File: config.mk
export PLATFORM = ihp-sg13g2
export DESIGN_NAME = ritc_phase_scan_accumulator
export DESIGN_NICKNAME = d
export VERILOG_FILES = /design/src/rtl/ritc_phase_scan_accumulator_pkg.sv /design/src/rtl/ritc_scan_bit_mux.sv /design/src/rtl/ritc_phase_scan_accumulator.sv
export SDC_FILE = /design/constraint.sdc
export NUM_CORES = 1
export LEC_CHECK = 0
export BUFFER_PORTS_ARGS = -buffer_cell sg13g2_buf_2
export CORE_AREA = 20 20 152 129
export DETAILED_ROUTE_END_ITERATION = 8
export DIE_AREA = 0 0 172 149
export PLACE_DENSITY = 0.77
export RECOVER_POWER = 100
export SLEW_MARGIN = 10
export SYNTH_ARGS = -nofsm -noshare
export SYNTH_HDL_FRONTEND = slang
export SYNTH_SLANG_ARGS = --single-unit
File: constraint.sdc
create_clock -name user_clk_i -period 1.8 [get_ports user_clk_i]
set_clock_uncertainty 0.15 [all_clocks]
set_input_delay 0.36 -clock user_clk_i [delete_from_list [all_inputs] [get_ports user_clk_i]]
set_output_delay 0.36 -clock user_clk_i [all_outputs]
set_load 0.05 [all_outputs]
File: src/rtl/ritc_phase_scan_accumulator_pkg.sv
// ---------------------------------------------------------------------------
// ritc_phase_scan_accumulator_pkg
// Shared definitions for the phase-scan accumulator: FSM state encoding,
// the bit-select map of the 40 scannable phase-scanner bits and the default
// maximum log2 sample count.
// ---------------------------------------------------------------------------
package ritc_phase_scan_accumulator_pkg;

    localparam int MAX_LOG2   = 12;
    localparam int SCAN_NBITS = 40;
    localparam int SEL_W      = 6;

    // sel_i ranges: CLK_Q[2:0], CH0_Q[11:0], CH1_Q[11:0], CH2_Q[11:0], VCDL_Q
    localparam int CLK_BASE = 0;
    localparam int CH0_BASE = 3;
    localparam int CH1_BASE = 15;
    localparam int CH2_BASE = 27;
    localparam int VCDL_IDX = 39;

    typedef enum logic [2:0] {
        ST_IDLE,
        ST_REQ,
        ST_SETTLE,
        ST_ACCUM,
        ST_DONE
    } scan_state_e;

    // Limit the requested log2 sample count to what the accumulator can hold.
    function automatic logic [3:0] clamp_log2(input logic [3:0] n, input logic [3:0] max_n);
        return (n > max_n) ? max_n : n;
    endfunction

endpackage

File: src/rtl/ritc_scan_bit_mux.sv
// ---------------------------------------------------------------------------
// ritc_scan_bit_mux
// Combinational selector: picks one of the 40 resynced phase-scanner bits.
// Ports:
//   i_sel      bit index (0-39); out-of-range indices yield 0
//   i_clk_q    CLK_Q[2:0]
//   i_ch0_q    CH0_Q[11:0]
//   i_ch1_q    CH1_Q[11:0]
//   i_ch2_q    CH2_Q[11:0]
//   i_vcdl_q   VCDL_Q
//   o_bit      selected bit
// ---------------------------------------------------------------------------
module ritc_scan_bit_mux
    import ritc_phase_scan_accumulator_pkg::*;
(
    input  logic [SEL_W-1:0] i_sel,
    input  logic [2:0]       i_clk_q,
    input  logic [11:0]      i_ch0_q,
    input  logic [11:0]      i_ch1_q,
    input  logic [11:0]      i_ch2_q,
    input  logic             i_vcdl_q,
    output logic             o_bit
);

    localparam logic [SEL_W-1:0] NB_SEL = SEL_W'(SCAN_NBITS);

    logic [SCAN_NBITS-1:0] w_bits;

    always_comb begin
        w_bits                  = '0;
        w_bits[CLK_BASE +: 3]   = i_clk_q;
        w_bits[CH0_BASE +: 12]  = i_ch0_q;
        w_bits[CH1_BASE +: 12]  = i_ch1_q;
        w_bits[CH2_BASE +: 12]  = i_ch2_q;
        w_bits[VCDL_IDX]        = i_vcdl_q;
    end

    always_comb begin
        o_bit = 1'b0;
        if (i_sel < NB_SEL)
            o_bit = w_bits[i_sel];
    end

endmodule

File: src/rtl/ritc_phase_scan_accumulator.sv
// ---------------------------------------------------------------------------
// ritc_phase_scan_accumulator
// On a start request, pulses the phase scanner, waits a programmable settle
// time, then counts how many of 2^n consecutive samples of one selected
// scanner bit are '1'.
// Ports:
//   user_clk_i / user_rst_n_i   clock, async active-low reset
//   start_i, abort_i            scan request / cancel
//   sel_i, nsamp_log2_i,        bit select, log2 sample count (clamped),
//   settle_i                    settle cycles (all latched at start)
//   CLK_Q_i..VCDL_Q_i           resynced scanner samples
//   scan_o                      one-cycle pulse to the scanner
//   busy_o                      scan in progress (scan_o cycle .. done_o cycle)
//   done_o, count_o             completion pulse and '1'-sample count
//   sel_err_o                   pulse when a start carried an invalid sel_i
// ---------------------------------------------------------------------------
module ritc_phase_scan_accumulator #(
    parameter int MAX_LOG2 = 12,
    parameter int NBITS    = 40
) (
    input  logic              user_clk_i,
    input  logic              user_rst_n_i,
    input  logic              start_i,
    input  logic              abort_i,
    input  logic [5:0]        sel_i,
    input  logic [3:0]        nsamp_log2_i,
    input  logic [7:0]        settle_i,
    input  logic [2:0]        CLK_Q_i,
    input  logic [11:0]       CH0_Q_i,
    input  logic [11:0]       CH1_Q_i,
    input  logic [11:0]       CH2_Q_i,
    input  logic              VCDL_Q_i,
    output logic              scan_o,
    output logic              busy_o,
    output logic              done_o,
    output logic [MAX_LOG2:0] count_o,
    output logic              sel_err_o
);

    import ritc_phase_scan_accumulator_pkg::*;

    localparam int AW = MAX_LOG2 + 1;
    // Counter serves both the settle wait (8-bit) and the sample window.
    localparam int CW = (MAX_LOG2 > 8) ? MAX_LOG2 : 8;
    localparam logic [5:0] NBITS_SEL = 6'(NBITS);
    localparam logic [3:0] MAXL      = 4'(MAX_LOG2);

    scan_state_e     r_state, w_state_nxt;
    logic [5:0]      r_sel;
    logic [3:0]      r_nlog2;
    logic [7:0]      r_settle;
    logic [CW-1:0]   r_cnt;
    logic [AW-1:0]   r_acc;
    logic [AW-1:0]   r_count;
    logic            r_sel_err;

    logic            w_bit;
    logic            w_start_ok;
    logic            w_start_bad;
    logic [CW-1:0]   w_accum_len;
    logic [AW-1:0]   w_acc_sum;

    // The mux reads the latched select but the live samples.
    ritc_scan_bit_mux u_bit_mux (
        .i_sel    (r_sel),
        .i_clk_q  (CLK_Q_i),
        .i_ch0_q  (CH0_Q_i),
        .i_ch1_q  (CH1_Q_i),
        .i_ch2_q  (CH2_Q_i),
        .i_vcdl_q (VCDL_Q_i),
        .o_bit    (w_bit)
    );

    assign w_start_ok  = (r_state == ST_IDLE) && start_i && (sel_i < NBITS_SEL);
    assign w_start_bad = (r_state == ST_IDLE) && start_i && !(sel_i < NBITS_SEL);
    // Count loaded as (cycles - 1) so the exit condition is r_cnt == 0.
    assign w_accum_len = CW'((32'd1 << r_nlog2) - 32'd1);
    assign w_acc_sum   = r_acc + AW'(w_bit);

    always_ff @(posedge user_clk_i or negedge user_rst_n_i) begin
        if (!user_rst_n_i)
            r_state <= ST_IDLE;
        else
            r_state <= w_state_nxt;
    end

    always_comb begin
        w_state_nxt = r_state;
        case (r_state)
            ST_IDLE:   if (w_start_ok) w_state_nxt = ST_REQ;
            ST_REQ:    w_state_nxt = (r_settle == '0) ? ST_ACCUM : ST_SETTLE;
            ST_SETTLE: if (r_cnt == '0) w_state_nxt = ST_ACCUM;
            ST_ACCUM:  if (r_cnt == '0) w_state_nxt = ST_DONE;
            ST_DONE:   w_state_nxt = ST_IDLE;
            default:   w_state_nxt = ST_IDLE;
        endcase
        // Abort overrides every transition; start+abort in IDLE still starts.
        if (abort_i && (r_state != ST_IDLE))
            w_state_nxt = ST_IDLE;
    end

    always_ff @(posedge user_clk_i or negedge user_rst_n_i) begin
        if (!user_rst_n_i) begin
            r_sel     <= '0;
            r_nlog2   <= '0;
            r_settle  <= '0;
            r_cnt     <= '0;
            r_acc     <= '0;
            r_count   <= '0;
            r_sel_err <= 1'b0;
        end else begin
            r_sel_err <= w_start_bad;

            if (w_start_ok) begin
                r_sel    <= sel_i;
                r_nlog2  <= clamp_log2(nsamp_log2_i, MAXL);
                r_settle <= settle_i;
            end

            if ((r_state == ST_REQ) && (w_state_nxt == ST_SETTLE)) begin
                r_cnt <= CW'(r_settle) - CW'(1);
            end else if ((r_state != ST_ACCUM) && (w_state_nxt == ST_ACCUM)) begin
                r_cnt <= w_accum_len;
                r_acc <= '0;
            end else if ((r_state == ST_SETTLE) || (r_state == ST_ACCUM)) begin
                r_cnt <= r_cnt - CW'(1);
            end

            if (r_state == ST_ACCUM)
                r_acc <= w_acc_sum;

            // Capture includes the final sample so count_o is valid during done_o.
            if ((r_state == ST_ACCUM) && (w_state_nxt == ST_DONE))
                r_count <= w_acc_sum;
        end
    end

    assign scan_o    = (r_state == ST_REQ);
    assign busy_o    = (r_state != ST_IDLE);
    assign done_o    = (r_state == ST_DONE);
    assign count_o   = r_count;
    assign sel_err_o = r_sel_err;

endmodule

Yosys cells after proc, flatten, opt, wreduce, memory -nomap -nowiden
Cells that the tools add are included.
- multiplexer cells: 16
- reduce and logical (&&, ||, !) cells: 16
- shifts and indexed selects: 1
- magnitude comparators: 4
- add/sub/neg operators: 4
- equal/unequal tests: 9
- operator list (cell ; number):
    two-way mux 13 bit ; 3
    two-way mux 12 bit ; 3
    subtractor 12 x 1 -> 12 bit (second input constant) ; 2
    adder 13 x 1 -> 13 bit ; 1
    equality test 3 x 2 -> 1 bit (second input constant) ; 4
    zero test 12 bit ; 1
    < comparator 6 bit (second input constant) ; 2
    two-way mux 3 bit ; 4
    one-hot mux 3 bit (4 select lines) ; 1
    left shift 1 x 4 -> 12 bit (first input constant) ; 1
    subtractor 8 x 1 -> 9 bit (second input constant) ; 1
    zero test 8 bit ; 1
    logical AND 1 bit ; 7
    < comparator 6 x 7 -> 1 bit (second input constant) ; 1
    binary-select mux 1 bit (select 6 bit) ; 1
    equality test 3 bit (second input constant) ; 2
    nonzero test 3 bit ; 2
    > comparator 4 bit (second input constant) ; 1
    two-way mux 4 bit ; 1
    equality test 3 x 1 -> 1 bit (second input constant) ; 1
    zero test 3 bit ; 1
    two-way mux 1 bit ; 3
    != test 3 x 2 -> 1 bit (second input constant) ; 1
    != test 2 x 1 -> 1 bit (second input constant) ; 1
    other kinds (4) ; 4
- register bits: 60
- input bits: 62
- output and inout bits: 17
- word-level logic and storage cells: 58

Longest topological paths before layout
Gate-level depths: netlist (run 1).
- depth after elaboration: 11
- mapped depth: 11

Cells and area by module
From an unflattened synthesis (run 1), not the netlist that was laid out.
- cell total of the unflattened synthesis: 394
- area, all modules: 6656.5 µm²
- modules (own cells, without submodules) (module ; area each (µm²) ; sequential area each (µm²) ; cells an instance ; instances):
    ritc_phase_scan_accumulator ; 5949.0 ; 2939.3 ; 354 ; 1
    ritc_scan_bit_mux ; 707.6 ; 0.0 ; 40 ; 1

Least setup slack after synthesis (run 1)
OpenSTA, ideal clock, no wires.
- path kind: register to register
- start: reg r_cnt[0]
- end: reg r_cnt[11]
- cell stages (with the launch flop): 11
- required time: 1.531 ns
- period minus slack after synthesis: 1.730 ns
- path slack: 0.070 ns
- data arrival time: 1.461 ns
- library setup time: 0.119 ns
- cell sequence: dfrbpq_1 buf_8 or4_1 buf_4 nor2b_2 nand4_1 a21oi_2 buf_8 mux2_2 or4_1 nand3_1
- word-level cells in the longest chain between the ends: 8
- elaborated cells between the ends (all ways): 14
- classes of those cells: 1 x add/sub; 2 x eq/ne; 7 x mux; 4 x reduce/logical
- RTL lines (item ; line ; text):
    from (decl) ; ritc_phase_scan_accumulator.sv:52 ; logic [CW-1:0] r_cnt;
    from (signal assigned) ; ritc_phase_scan_accumulator.sv:121 ; r_cnt <= CW'(r_settle) - CW'(1);
    from (signal assigned) ; ritc_phase_scan_accumulator.sv:123 ; r_cnt <= w_accum_len;
    from (signal assigned) ; ritc_phase_scan_accumulator.sv:126 ; r_cnt <= r_cnt - CW'(1);
    zero test 12 bit ; ritc_phase_scan_accumulator.sv:92, ritc_phase_scan_accumulator.sv:93 ;
    two-way mux 3 bit (on tied branches) ; ritc_phase_scan_accumulator.sv:93, ritc_phase_scan_accumulator.sv:92 ;
    one-hot mux 3 bit (4 select lines) ; ritc_phase_scan_accumulator.sv:89 ; case (r_state)
    two-way mux 3 bit ; ritc_phase_scan_accumulator.sv:98 ; if (abort_i && (r_state != ST_IDLE))
    equality test 3 x 2 -> 1 bit ; ritc_phase_scan_accumulator.sv:122 ; end else if ((r_state != ST_ACCUM) && (w_state_nxt == ST_ACCUM)) begin
    logical AND 1 bit ; ritc_phase_scan_accumulator.sv:122 ;
    two-way mux 12 bit ; ritc_phase_scan_accumulator.sv:122 ;
    two-way mux 12 bit ; ritc_phase_scan_accumulator.sv:120 ; if ((r_state == ST_REQ) && (w_state_nxt == ST_SETTLE)) begin
Several ways; a longest one is shown, not always the timed one. The select of a mux whose other input is x is not followed.
A chain may end at the register's enable or synchronous reset.

Final worst setup path (run 1)
- start: reg r_sel[0]
- end: reg r_acc[7]
- word-level cells in the longest chain between the ends: 5
- elaborated cells between the ends (all ways): 6
- classes of those cells: 1 x add/sub; 1 x order compare; 4 x mux
- RTL lines (item ; line ; text):
    from (decl) ; ritc_phase_scan_accumulator.sv:49 ; logic [5:0] r_sel;
    from (signal assigned) ; ritc_phase_scan_accumulator.sv:115 ; r_sel <= sel_i;
    binary-select mux 1 bit (select 6 bit) ; ritc_scan_bit_mux.sv:41 ; o_bit = w_bits[i_sel];
    two-way mux 1 bit (implied by the code) ; ritc_scan_bit_mux.sv:41 ;
    two-way mux 1 bit (*) ; ritc_scan_bit_mux.sv:40 ; if (i_sel < NB_SEL)
    adder 13 x 1 -> 13 bit (*) ; ritc_phase_scan_accumulator.sv:78 ; assign w_acc_sum = r_acc + AW'(w_bit);
    two-way mux 13 bit (*) ; ritc_phase_scan_accumulator.sv:129 ; if (r_state == ST_ACCUM)
    to (signal assigned) ; ritc_phase_scan_accumulator.sv:130 ; r_acc <= w_acc_sum;
    to (decl) ; ritc_phase_scan_accumulator.sv:53 ; logic [AW-1:0] r_acc;
Every way passes the cells marked *; elsewhere a longest branch is shown, timed or not. The select of a mux whose other input is x is not followed.

==> results.sh, run 1 <==
export IMPL_synthesis_nets=482
export IMPL_synth_comb_area_leader="simple AND/OR/NAND/NOR gates"
export IMPL_antenna_found_initial=0
export IMPL_power_frac_clock_pct=20.3
export IMPL_synthSimpleGateAreaFrac_pct=19.33
export IMPL_synth_xor_area_share_pct=4.377
export IMPL_clock_sinks=60
export IMPL_p_comb_share_pct=29.0
export IMPL_nWellTaps=0
export IMPL_hold_class="in -> reg"
export IMPL_regToRegSetupSlack_ns=0.08
export IMPL_finalCritPeriodShare_pct=95.44
export IMPL_yosysSeqAreaShare_pct=42.21
export IMPL_holdWs_ns=0.05396
export IMPL_core_area_um2=13920
export IMPL_drt_pre_antenna_iters=4
export IMPL_tightest_slew_ns=0.2466
export IMPL_p_leak_nw=410.0
export IMPL_cts_htree_levels=4
export IMPL_setup_viol=0
export IMPL_cts_buffer_depth=2
export IMPL_yosys_warnings=1
export IMPL_status="finished with violations"
export IMPL_vias=3370
export IMPL_drv_fanout=1
export IMPL_synthCells=420
export IMPL_hold_viol_final=0
export IMPL_finalSetupTns_ns=0
export IMPL_num_rows=28
export IMPL_ys_ff_latch=60
export IMPL_fp_dieArea_um2=25630
export IMPL_slew_violations=0
export IMPL_p_seq_share_pct=50.7
export IMPL_fmax_mhz=582.1
export IMPL_vias_per_cell=6.241
export IMPL_vdd_ir_drop_worst_uv=7136
export IMPL_drt_iter0_drc=117
export IMPL_clkLatencyLatePin_ns=0.33
export IMPL_portBuffers=78
export IMPL_period_needed_ns=1.718
export IMPL_postRouteAntennaNets=0
export IMPL_crit_path_start_kind="register"
export IMPL_first_global_vias=3460
export IMPL_synthDistinctLibCells=36
export IMPL_ios=79
export IMPL_crit_arrival_ns=1.77
export IMPL_fp_dieH_um=149
export IMPL_grt_pass1_wl_mm=22.10
export IMPL_p_sw_share_pct=26.57
export IMPL_synth_mux_area_share_pct=13.84
export IMPL_required_ns=1.85
export IMPL_switchingPower_mw=1.383
export IMPL_powerDensity_nw_per_um2=642.6
export IMPL_drv_cap=0
export IMPL_max_slew_margin_rel_pct=90.17
export IMPL_path_max_fanout=6
export IMPL_dp_hpwl_mm=11.35
export IMPL_root_buffer="buf_4"
export IMPL_grt_max_degree=17
export IMPL_synth_main_ff_cell="dfrbpq_1"
export IMPL_syn_area_per_cell_um2=16.58
export IMPL_fp_dieW_um=172
export IMPL_globalplace_congestion=0.6257
export IMPL_hold_buffers=0
export IMPL_violations="max-fanout violations"
export IMPL_synth_compound_area_share_pct=13.10
export IMPL_p_int_mw=3.823
export IMPL_cts_buffers=17
export IMPL_antennaDiodeCount=0
export IMPL_crit_type="reg -> reg"
export IMPL_drive_gt1_share_pct=18.52
export IMPL_setup_ws_ns=0.08199
export IMPL_tritoncts="built"
export IMPL_cp_end_kind="register"
export IMPL_post_place_ws_ns=-0.04081
export IMPL_area_growth_pct=16.36
export IMPL_initial_core_util_pct=50.03
export IMPL_post_drt_wl_per_cell_um=25.99
export IMPL_grt_use_total_pct=7.654
export IMPL_fin_nets=600
export IMPL_path_clk_slew_ns=0.03
export IMPL_drc=0
export IMPL_synth_area_um2=6964
export IMPL_grt_overflow=0
export IMPL_wl_mm=14.03
==> cells by family after synthesis <==
| logic type | Yosys count |
|---|---|
| multiplexers | 43 |
| AO/OA/AOI/OAI | 94 |
| XOR/XNOR | 21 |
| flip-flops | 60 |
| AND/OR/NAND/NOR | 150 |
| buffers and inverters | 52 |
==> through the flow <==
stage	cell area, um^2	cells	utilization [%]	total power [mW]
floorplan	6964	420	-	3.851
CTS	8092	538	58.13	5.212
global placement	7675	517	55.14	4.076
detailed placement	7675	517	55.14	4.140
global route	8103	540	58.21	5.447
finish	8103	540	58.21	5.207
==> layer usage <==
metal	routed length (um)	share of wire (%)	vias to the layer above	track usage, %
Metal5	13	0.093	-	0
Metal4	361	2.6	4	0
Metal3	6935	49	81	13.33
Metal2	6723	48	1526	17.73
Metal1	-	-	1759	-
==> synth_stat cells, types with 7 or more instances <==
| library cell | instances | area share [%] |
|---|---|---|
| mux2_1 | 32 | 8.3 |
| a21o_1 | 9 | 1.6 |
| nand2_1 | 40 | 4.2 |
| nand4_1 | 7 | 1.1 |
| buf_4 | 7 | 1.5 |
| nor2b_1 | 9 | 1.2 |
| inv_1 | 19 | 1.5 |
| nand3_1 | 18 | 2.3 |
| nor3_1 | 14 | 1.8 |
| a21oi_1 | 33 | 4.3 |
| buf_1 | 15 | 1.6 |
| nand2b_1 | 15 | 2.0 |
| mux4_1 | 9 | 4.9 |
| o21ai_1 | 43 | 5.6 |
| nor2_1 | 18 | 1.9 |
| xnor2_1 | 16 | 3.3 |
| dfrbpq_1 | 60 | 42 |
| and2_1 | 11 | 1.4 |
==> final cells by class <==
class                      instances  area, um^2
timing repair buffer             130        1074
clock inverter                     4       21.77
fill                             757        5817
clock buffer                      17       391.9
multi-input combinational        308        3554
inverter                          21       117.9
sequential                        60        2943
==> worst max-delay path, cell delays in order (launching register included) <==
cell,delay (ns)
dfrbpq_2,0.25
buf_2,0.15
mux4_1,0.24
mux2_1,0.13
nand4_1,0.06
buf_2,0.12
buf_1,0.16
a21oi_2,0.11
mux2_1,0.13
o21ai_1,0.09
==> worst paths after layout <==
kind | from | endpoint | cells past startpoint
hold reg to reg | count_o[1] | count_o[1] | 2
setup reg to reg | r_sel[0] | r_acc[7] | 9
setup / recovery | r_sel[0] | r_acc[7] | 9
hold / removal | start_i | sel_err_o | 3
max in group asynchronous | user_rst_n_i | count_o[11] | 3
min in group asynchronous | user_rst_n_i | r_cnt[11] | 1
==> layout by cell type, fill, tap and decap left out, types with 2 or more instances in the layout <==
master    instances
a21o_1            9
o21ai_1          43
a21oi_1          28
buf_4             3
nor4_1            2
a221oi_1          2
mux2_2            2
inv_2             2
xnor2_1          16
nand4_1           7
mux4_1            9
nor2_1           18
or4_1             4
or2_1             2
inv_1            23
a21oi_2           6
buf_1            64
nand2_1          40
nor2b_1           9
dfrbpq_1         58
nand3_1          18
nor3_1           14
a22oi_1           6
nor4_2            2
mux2_1           32
dfrbpq_2          2
nand3b_1          3
nand2b_1         15
buf_8            16
and2_1           11
xor2_1            5
buf_2            64
==> power by group through the flow <==
stage | clock network, mW | logic (mW) | registers (mW)
finish | 1.06 | 1.51 | 2.64
global route | 1.12 | 1.64 | 2.68
CTS | 1.07 | 1.50 | 2.64
detailed placement | 0 | 1.49 | 2.65
global placement | 0 | 1.44 | 2.63
floorplan | 0 | 1.36 | 2.49
==> what timing repair did <==
item                                   CTS  global route
setup endpoints to repair                4            24
gates resized for setup                  2             8
setup buffers                            0             2
pin swaps                                0             2
endpoints found under the hold margin    0             0
==> state kept, by name (all words and copies together) (netlist names) <==
signal / cells
r_state: 3
sel_err_o: 1
r_sel: 6
r_nlog2: 4
r_acc: 13
r_settle: 8
r_cnt: 12
count_o: 13
(Power assumes the default switching activity.)
==> inputs of run 2 (changes only) <==
Settings changed: CORE_AREA 20 20 152 129 to 20 20 147 125, DIE_AREA 0 0 172 149 to 0 0 167 145, PLACE_DENSITY 0.77 to 0.79.
Clock period 1.8 ns to 2 ns, I/O delays scaled along.
==> run 2 against run 1 <==
Effect of this change: the flow still finishes with violations (max-fanout violations); power fell by 11%; routed wire length decreased by 1.8%; design area shrank 1.7%; sequential share of layout area is 0.60 points higher; worst setup slack better by 0.065 ns; combinational power is 16% lower; clock power is 11% lower; register-to-register slack improved by 0.07 ns; die area down 5.5%; non-clock buffer count is 11 lower; critical endpoint is now r_cnt[3]; largest cell class unchanged; largest power group unchanged; highest routed layer unchanged.
==> results.sh, run 2 (synthesis gave the netlist of run 1 again) <==
export IMPL_status="finished with violations"
export IMPL_violations="max-fanout violations"
export IMPL_num_rows=27
export IMPL_antennaDiodeCount=0
export IMPL_fp_dieH_um=145
export IMPL_cts_buffer_depth=2
export IMPL_drc=0
export IMPL_dr_wl_metal4_um=304
export IMPL_period_needed_ns=1.853
export IMPL_tightest_slew_ns=0.3434
export IMPL_drive_gt1_share_pct=16.45
export IMPL_root_buffer="buf_4"
export IMPL_metal3_length_mm=6.755
export IMPL_grt_pass1_wl_mm=22.17
export IMPL_fin_nets=589
export IMPL_setup_viol=0
export IMPL_ios=79
export IMPL_mostFrequentLayoutCells="61 x buf_2, 59 x dfrbpq_1, 58 x buf_1, 43 x o21ai_1, 40 x nand2_1"
export IMPL_tritoncts="built"
export IMPL_finalSetupTns_ns=0
export IMPL_finalCritPeriodShare_pct=92.63
export IMPL_routed_top_layer="Metal5"
export IMPL_wl_mm=13.78
export IMPL_layout_commonest_cell="buf_2"
export IMPL_dp_hpwl_mm=11.06
export IMPL_antenna_found_initial=0
export IMPL_postRouteAntennaNets=0
export IMPL_p_comb_share_pct=27.5
export IMPL_crit_type="reg -> reg"
export IMPL_p_leak_nw=351.3
export IMPL_area_growth_pct=14.41
export IMPL_grt_use_total_pct=7.832
export IMPL_hold_buffers=0
export IMPL_initial_core_util_pct=53.84
export IMPL_slew_violations=0
export IMPL_power_mw=4.628
export IMPL_first_global_vias=3503
export IMPL_cp_end_kind="register"
export IMPL_portBuffers=78
export IMPL_crit_arrival_ns=1.90
export IMPL_vias=3332
export IMPL_setup_ws_ns=0.1473
export IMPL_clkLatencyLatePin_ns=0.33
export IMPL_power_frac_clock_pct=20.4
export IMPL_core_area_um2=12930
export IMPL_p_sw_share_pct=26.29
export IMPL_nWellTaps=0
export IMPL_clock_sinks=60
export IMPL_drt_iter0_drc=225
export IMPL_fp_dieArea_um2=24220
export IMPL_max_slew_margin_rel_pct=86.31
export IMPL_fp_dieW_um=167
export IMPL_globalplace_congestion=0.6322
export IMPL_holdPathStages=3
export IMPL_vdd_ir_drop_worst_uv=7110
export IMPL_metal2_length_mm=6.719
export IMPL_grt_max_degree=17
export IMPL_drt_pre_antenna_iters=4
export IMPL_powerDensity_nw_per_um2=580.9
export IMPL_path_clk_slew_ns=0.03
export IMPL_p_seq_share_pct=52.1
export IMPL_cts_buffers=17
export IMPL_hold_viol_final=0
export IMPL_crit_path_start_kind="register"
export IMPL_rsz0062_at_grt="false"
export IMPL_drv_fanout=1
export IMPL_worstRegToRegCells=8
export IMPL_post_place_ws_ns=0.1161
export IMPL_switchingPower_mw=1.217
export IMPL_path_max_fanout=8
export IMPL_p_int_mw=3.411
export IMPL_fmax_mhz=539.8
export IMPL_hold_class="in -> reg"
export IMPL_vias_per_cell=6.299
export IMPL_cts_htree_levels=4
export IMPL_drv_cap=0
export IMPL_grt_overflow=0
export IMPL_required_ns=2.05
export IMPL_post_drt_wl_per_cell_um=26.05
run 2: changes by cell type in the layout (fill, tap and decap cells not counted), sizes merged:
cell,previous run,this run
buf,147,136
run 2: repair_timing:
action,4_1_cts,5_1_grt
endpoints found under the hold margin,0,0
setup endpoints to repair,0,4
gates resized for setup,0,1
setup buffers,0,0
run 2: area by class of cell:
| class | count | area (um^2) |
|---|---|---|
| fillers | 698 | 4966 |
| multi-input cells | 308 | 3520 |
| flip-flops and latches | 60 | 2941 |
| repair buffers | 119 | 974.3 |
| clock buffers | 17 | 391.9 |
| inverters | 21 | 117.9 |
| clock inverters | 4 | 21.77 |
run 2: power groups by stage:
stage | Combinational, mW | Sequential [mW] | Clock, mW
2_1_floorplan | 1.23 | 2.24 | 0
3_3_place_gp | 1.23 | 2.41 | 0
3_5_place_dp | 1.27 | 2.42 | 0
4_1_cts | 1.28 | 2.41 | 0.958
5_1_grt | 1.39 | 2.45 | 1.00
6_report | 1.27 | 2.41 | 0.945
run 2: worst max-delay path, cell delays in order (launching register included):
cell and delay, ns:
dfrbpq_1 0.23, or4_1 0.25, nor2b_1 0.16, nand4_1 0.21, buf_1 0.13, a21o_1 0.23
mux2_1 0.16, a21o_1 0.12, o21ai_1 0.08
run 2: routing by layer:
metal	vias up	GRT usage, %
Metal5	-	0
Metal4	2	0
Metal3	62	13.61
Metal2	1520	18.22
Metal1	1748	-
run 2: metrics by stage:
step	std cells	util, %	area [um^2]	hold WS [ns]
after global routing	529	61.60	7967	0.05497
after global placement	508	58.71	7593	0.1223
final	529	61.60	7967	0.08085
after detailed placement	508	58.71	7593	0.1256
after CTS	529	61.91	8007	0.07037
after floorplan	420	-	6964	0.1226
run 2: final timing paths:
kind / start / endpoint / slack (ns)
worst max-delay path: r_cnt[0] / r_cnt[3] / 0.15
worst min-delay path: start_i / sel_err_o / 0.08
worst max register to register: r_cnt[0] / r_cnt[3] / 0.15
worst min register to register: count_o[7] / count_o[7] / 0.13
max in group asynchronous: user_rst_n_i / r_cnt[8] / 0.94
min in group asynchronous: user_rst_n_i / count_o[4] / 0.20
==> inputs of run 3 (changes only) <==
Clock period 2 ns to 1.9 ns, I/O delays scaled along.
==> run 3 against run 2 <==
Effect of this change: the run still ends with max-fanout violations unresolved; critical path depth stayed put; non-clock buffer count up 4; first-iteration DRC count fell by 15%; count of clock-buffer cells in the layout did not move; cell count rose by 0.76%; design area rose by 0.73%; critical endpoint is now r_acc[7]; largest cell class unchanged; largest power group unchanged; highest routed layer unchanged.
==> results.sh, run 3 (synthesis gave the netlist of run 1 again) <==
export IMPL_tritoncts="built"
export IMPL_fin_cells=533
export IMPL_rr_endpoint="r_acc[7]"
export IMPL_min_from="start_i"
export IMPL_tightest_slew_ns=0.2817
export IMPL_clock_sinks=60
export IMPL_path_clk_slew_ns=0.03
export IMPL_regToRegSetupSlack_ns=0.11
export IMPL_postCtsSetupBuffers=0
export IMPL_setup_ws_ns=0.1084
export IMPL_vdd_ir_drop_worst_uv=6427
export IMPL_core_area_um2=12930
export IMPL_postRouteAntennaNets=0
export IMPL_fillers=670
export IMPL_post_drt_wl_per_cell_um=25.43
export IMPL_layout_commonest_cell="buf_1"
export IMPL_ios=79
export IMPL_clkLatencyLatePin_ns=0.33
export IMPL_required_ns=1.94
export IMPL_grt_max_degree=17
export IMPL_vias_per_cell=6.233
export IMPL_p_sw_share_pct=26.37
export IMPL_fmax_mhz=558.2
export IMPL_cp_end_kind="register"
export IMPL_fin_nets=593
export IMPL_nWellTaps=0
export IMPL_dr_wl_metal4_um=187
export IMPL_mostFrequentLayoutCells="61 x buf_1, 60 x buf_2, 58 x dfrbpq_1, 43 x o21ai_1, 40 x nand2_1"
export IMPL_power_frac_clock_pct=20.4
export IMPL_hold_buffers=0
export IMPL_crit_end="r_acc[7]"
export IMPL_globalplace_congestion=0.6279
export IMPL_p_leak_nw=355.0
export IMPL_grt_use_total_pct=7.490
export IMPL_hold_viol_final=0
export IMPL_drt_iter0_drc=191
export IMPL_powerDensity_nw_per_um2=610.5
export IMPL_startpoint="r_sel[1]"
export IMPL_drc=0
export IMPL_antenna_found_initial=0
export IMPL_root_buffer="buf_4"
export IMPL_portBuffers=78
export IMPL_cts_buffers=17
export IMPL_crit_type="reg -> reg"
export IMPL_cts_htree_levels=4
export IMPL_fp_dieW_um=167
export IMPL_cts_buffer_depth=2
export IMPL_p_comb_share_pct=28.2
export IMPL_grt_overflow=0
export IMPL_metal3_length_mm=6.679
export IMPL_rsz0062_at_grt="false"
export IMPL_p_int_mw=3.607
export IMPL_status="finished with violations"
export IMPL_area_growth_pct=15.24
export IMPL_drv_cap=0
export IMPL_switchingPower_mw=1.292
export IMPL_fp_dieH_um=145
export IMPL_p_seq_share_pct=51.4
export IMPL_first_global_vias=3470
export IMPL_wl_mm=13.55
export IMPL_drv_fanout=1
export IMPL_hold_class="in -> reg"
export IMPL_num_rows=27
export IMPL_metal2_length_mm=6.679
export IMPL_finalCritPeriodShare_pct=94.30
export IMPL_dp_cells=512
export IMPL_antennaDiodeCount=0
export IMPL_setup_viol=0
export IMPL_max_slew_margin_rel_pct=88.76
export IMPL_dp_hpwl_mm=10.87
export IMPL_fp_dieArea_um2=24220
export IMPL_regToRegStartpoint="r_sel[1]"
export IMPL_path_max_fanout=5
export IMPL_drive_gt1_share_pct=17.07
export IMPL_postPlaceCellArea_um2=7642
export IMPL_fin_area_um2=8025
export IMPL_vias=3322
export IMPL_slew_violations=0
export IMPL_finalSetupTns_ns=0
export IMPL_period_needed_ns=1.792
export IMPL_grt_pass1_wl_mm=21.26
export IMPL_post_place_ws_ns=0.01975
export IMPL_crit_arrival_ns=1.83
export IMPL_violations="max-fanout violations"
export IMPL_worstRegToRegCells=8
export IMPL_crit_path_start_kind="register"
export IMPL_drt_pre_antenna_iters=4
export IMPL_initial_core_util_pct=53.84
run 3: critical path, stage by stage, from the launching register on:
cell	delay, ns
dfrbpq_1	0.26
mux2_1	0.21
mux4_1	0.21
o21ai_1	0.13
or4_1	0.17
buf_1	0.16
a21oi_1	0.14
mux2_1	0.15
o21ai_1	0.10
run 3: layer usage:
| metal | vias up | part of all wire [%] | global-route usage, % |
|---|---|---|---|
| Metal5 | - | 0.044 | 0 |
| Metal4 | 2 | 1.4 | 0 |
| Metal3 | 51 | 49 | 13.64 |
| Metal2 | 1519 | 49 | 16.61 |
| Metal1 | 1750 | - | - |
run 3: layout make-up:
class	instances	area (um^2)	area share [%]
Timing Repair Buffer	123	1025	12.77
Multi-Input combinational cell	308	3525	43.93
Clock buffer	17	391.9	4.884
Inverter	21	117.9	1.470
Clock inverter	4	21.77	0.2713
Sequential cell	60	2943	36.67
run 3: through the flow:
stage	hold WS, ns	utilization, %	power [mW]
2_1_floorplan	0.1226	-	3.649
3_3_place_gp	0.1232	59.09	3.836
3_5_place_dp	0.1256	59.09	3.892
4_1_cts	0.05375	62.29	4.915
6_report	0.06288	62.05	4.899
5_1_grt	0.03088	62.05	5.116
run 3: power by group through the flow:
stage | sequential (mW) | combinational (mW) | clock, mW
after global placement | 2.51 | 1.32 | 0
after CTS | 2.51 | 1.38 | 1.02
after detailed placement | 2.53 | 1.36 | 0
final | 2.52 | 1.38 | 1.00
after global routing | 2.55 | 1.49 | 1.07
after floorplan | 2.36 | 1.29 | 0
run 3: what timing repair did:
item | in CTS | in global routing
gates resized for setup | 0 | 3
endpoints found under the setup margin | 0 | 6
hold endpoints to repair | 0 | 0
run 3: worst min-delay path by stage:
| stage | endpoint | slack (ns) | cells after the start |
|---|---|---|---|
| floorplan | r_cnt[10] | 0.12 | 2 |
| global placement | count_o[12] | 0.12 | 2 |
| detailed placement | count_o[5] | 0.13 | 2 |
| CTS | sel_err_o | 0.05 | 3 |
| global route | sel_err_o | 0.03 | 3 |
| finish | sel_err_o | 0.06 | 3 |
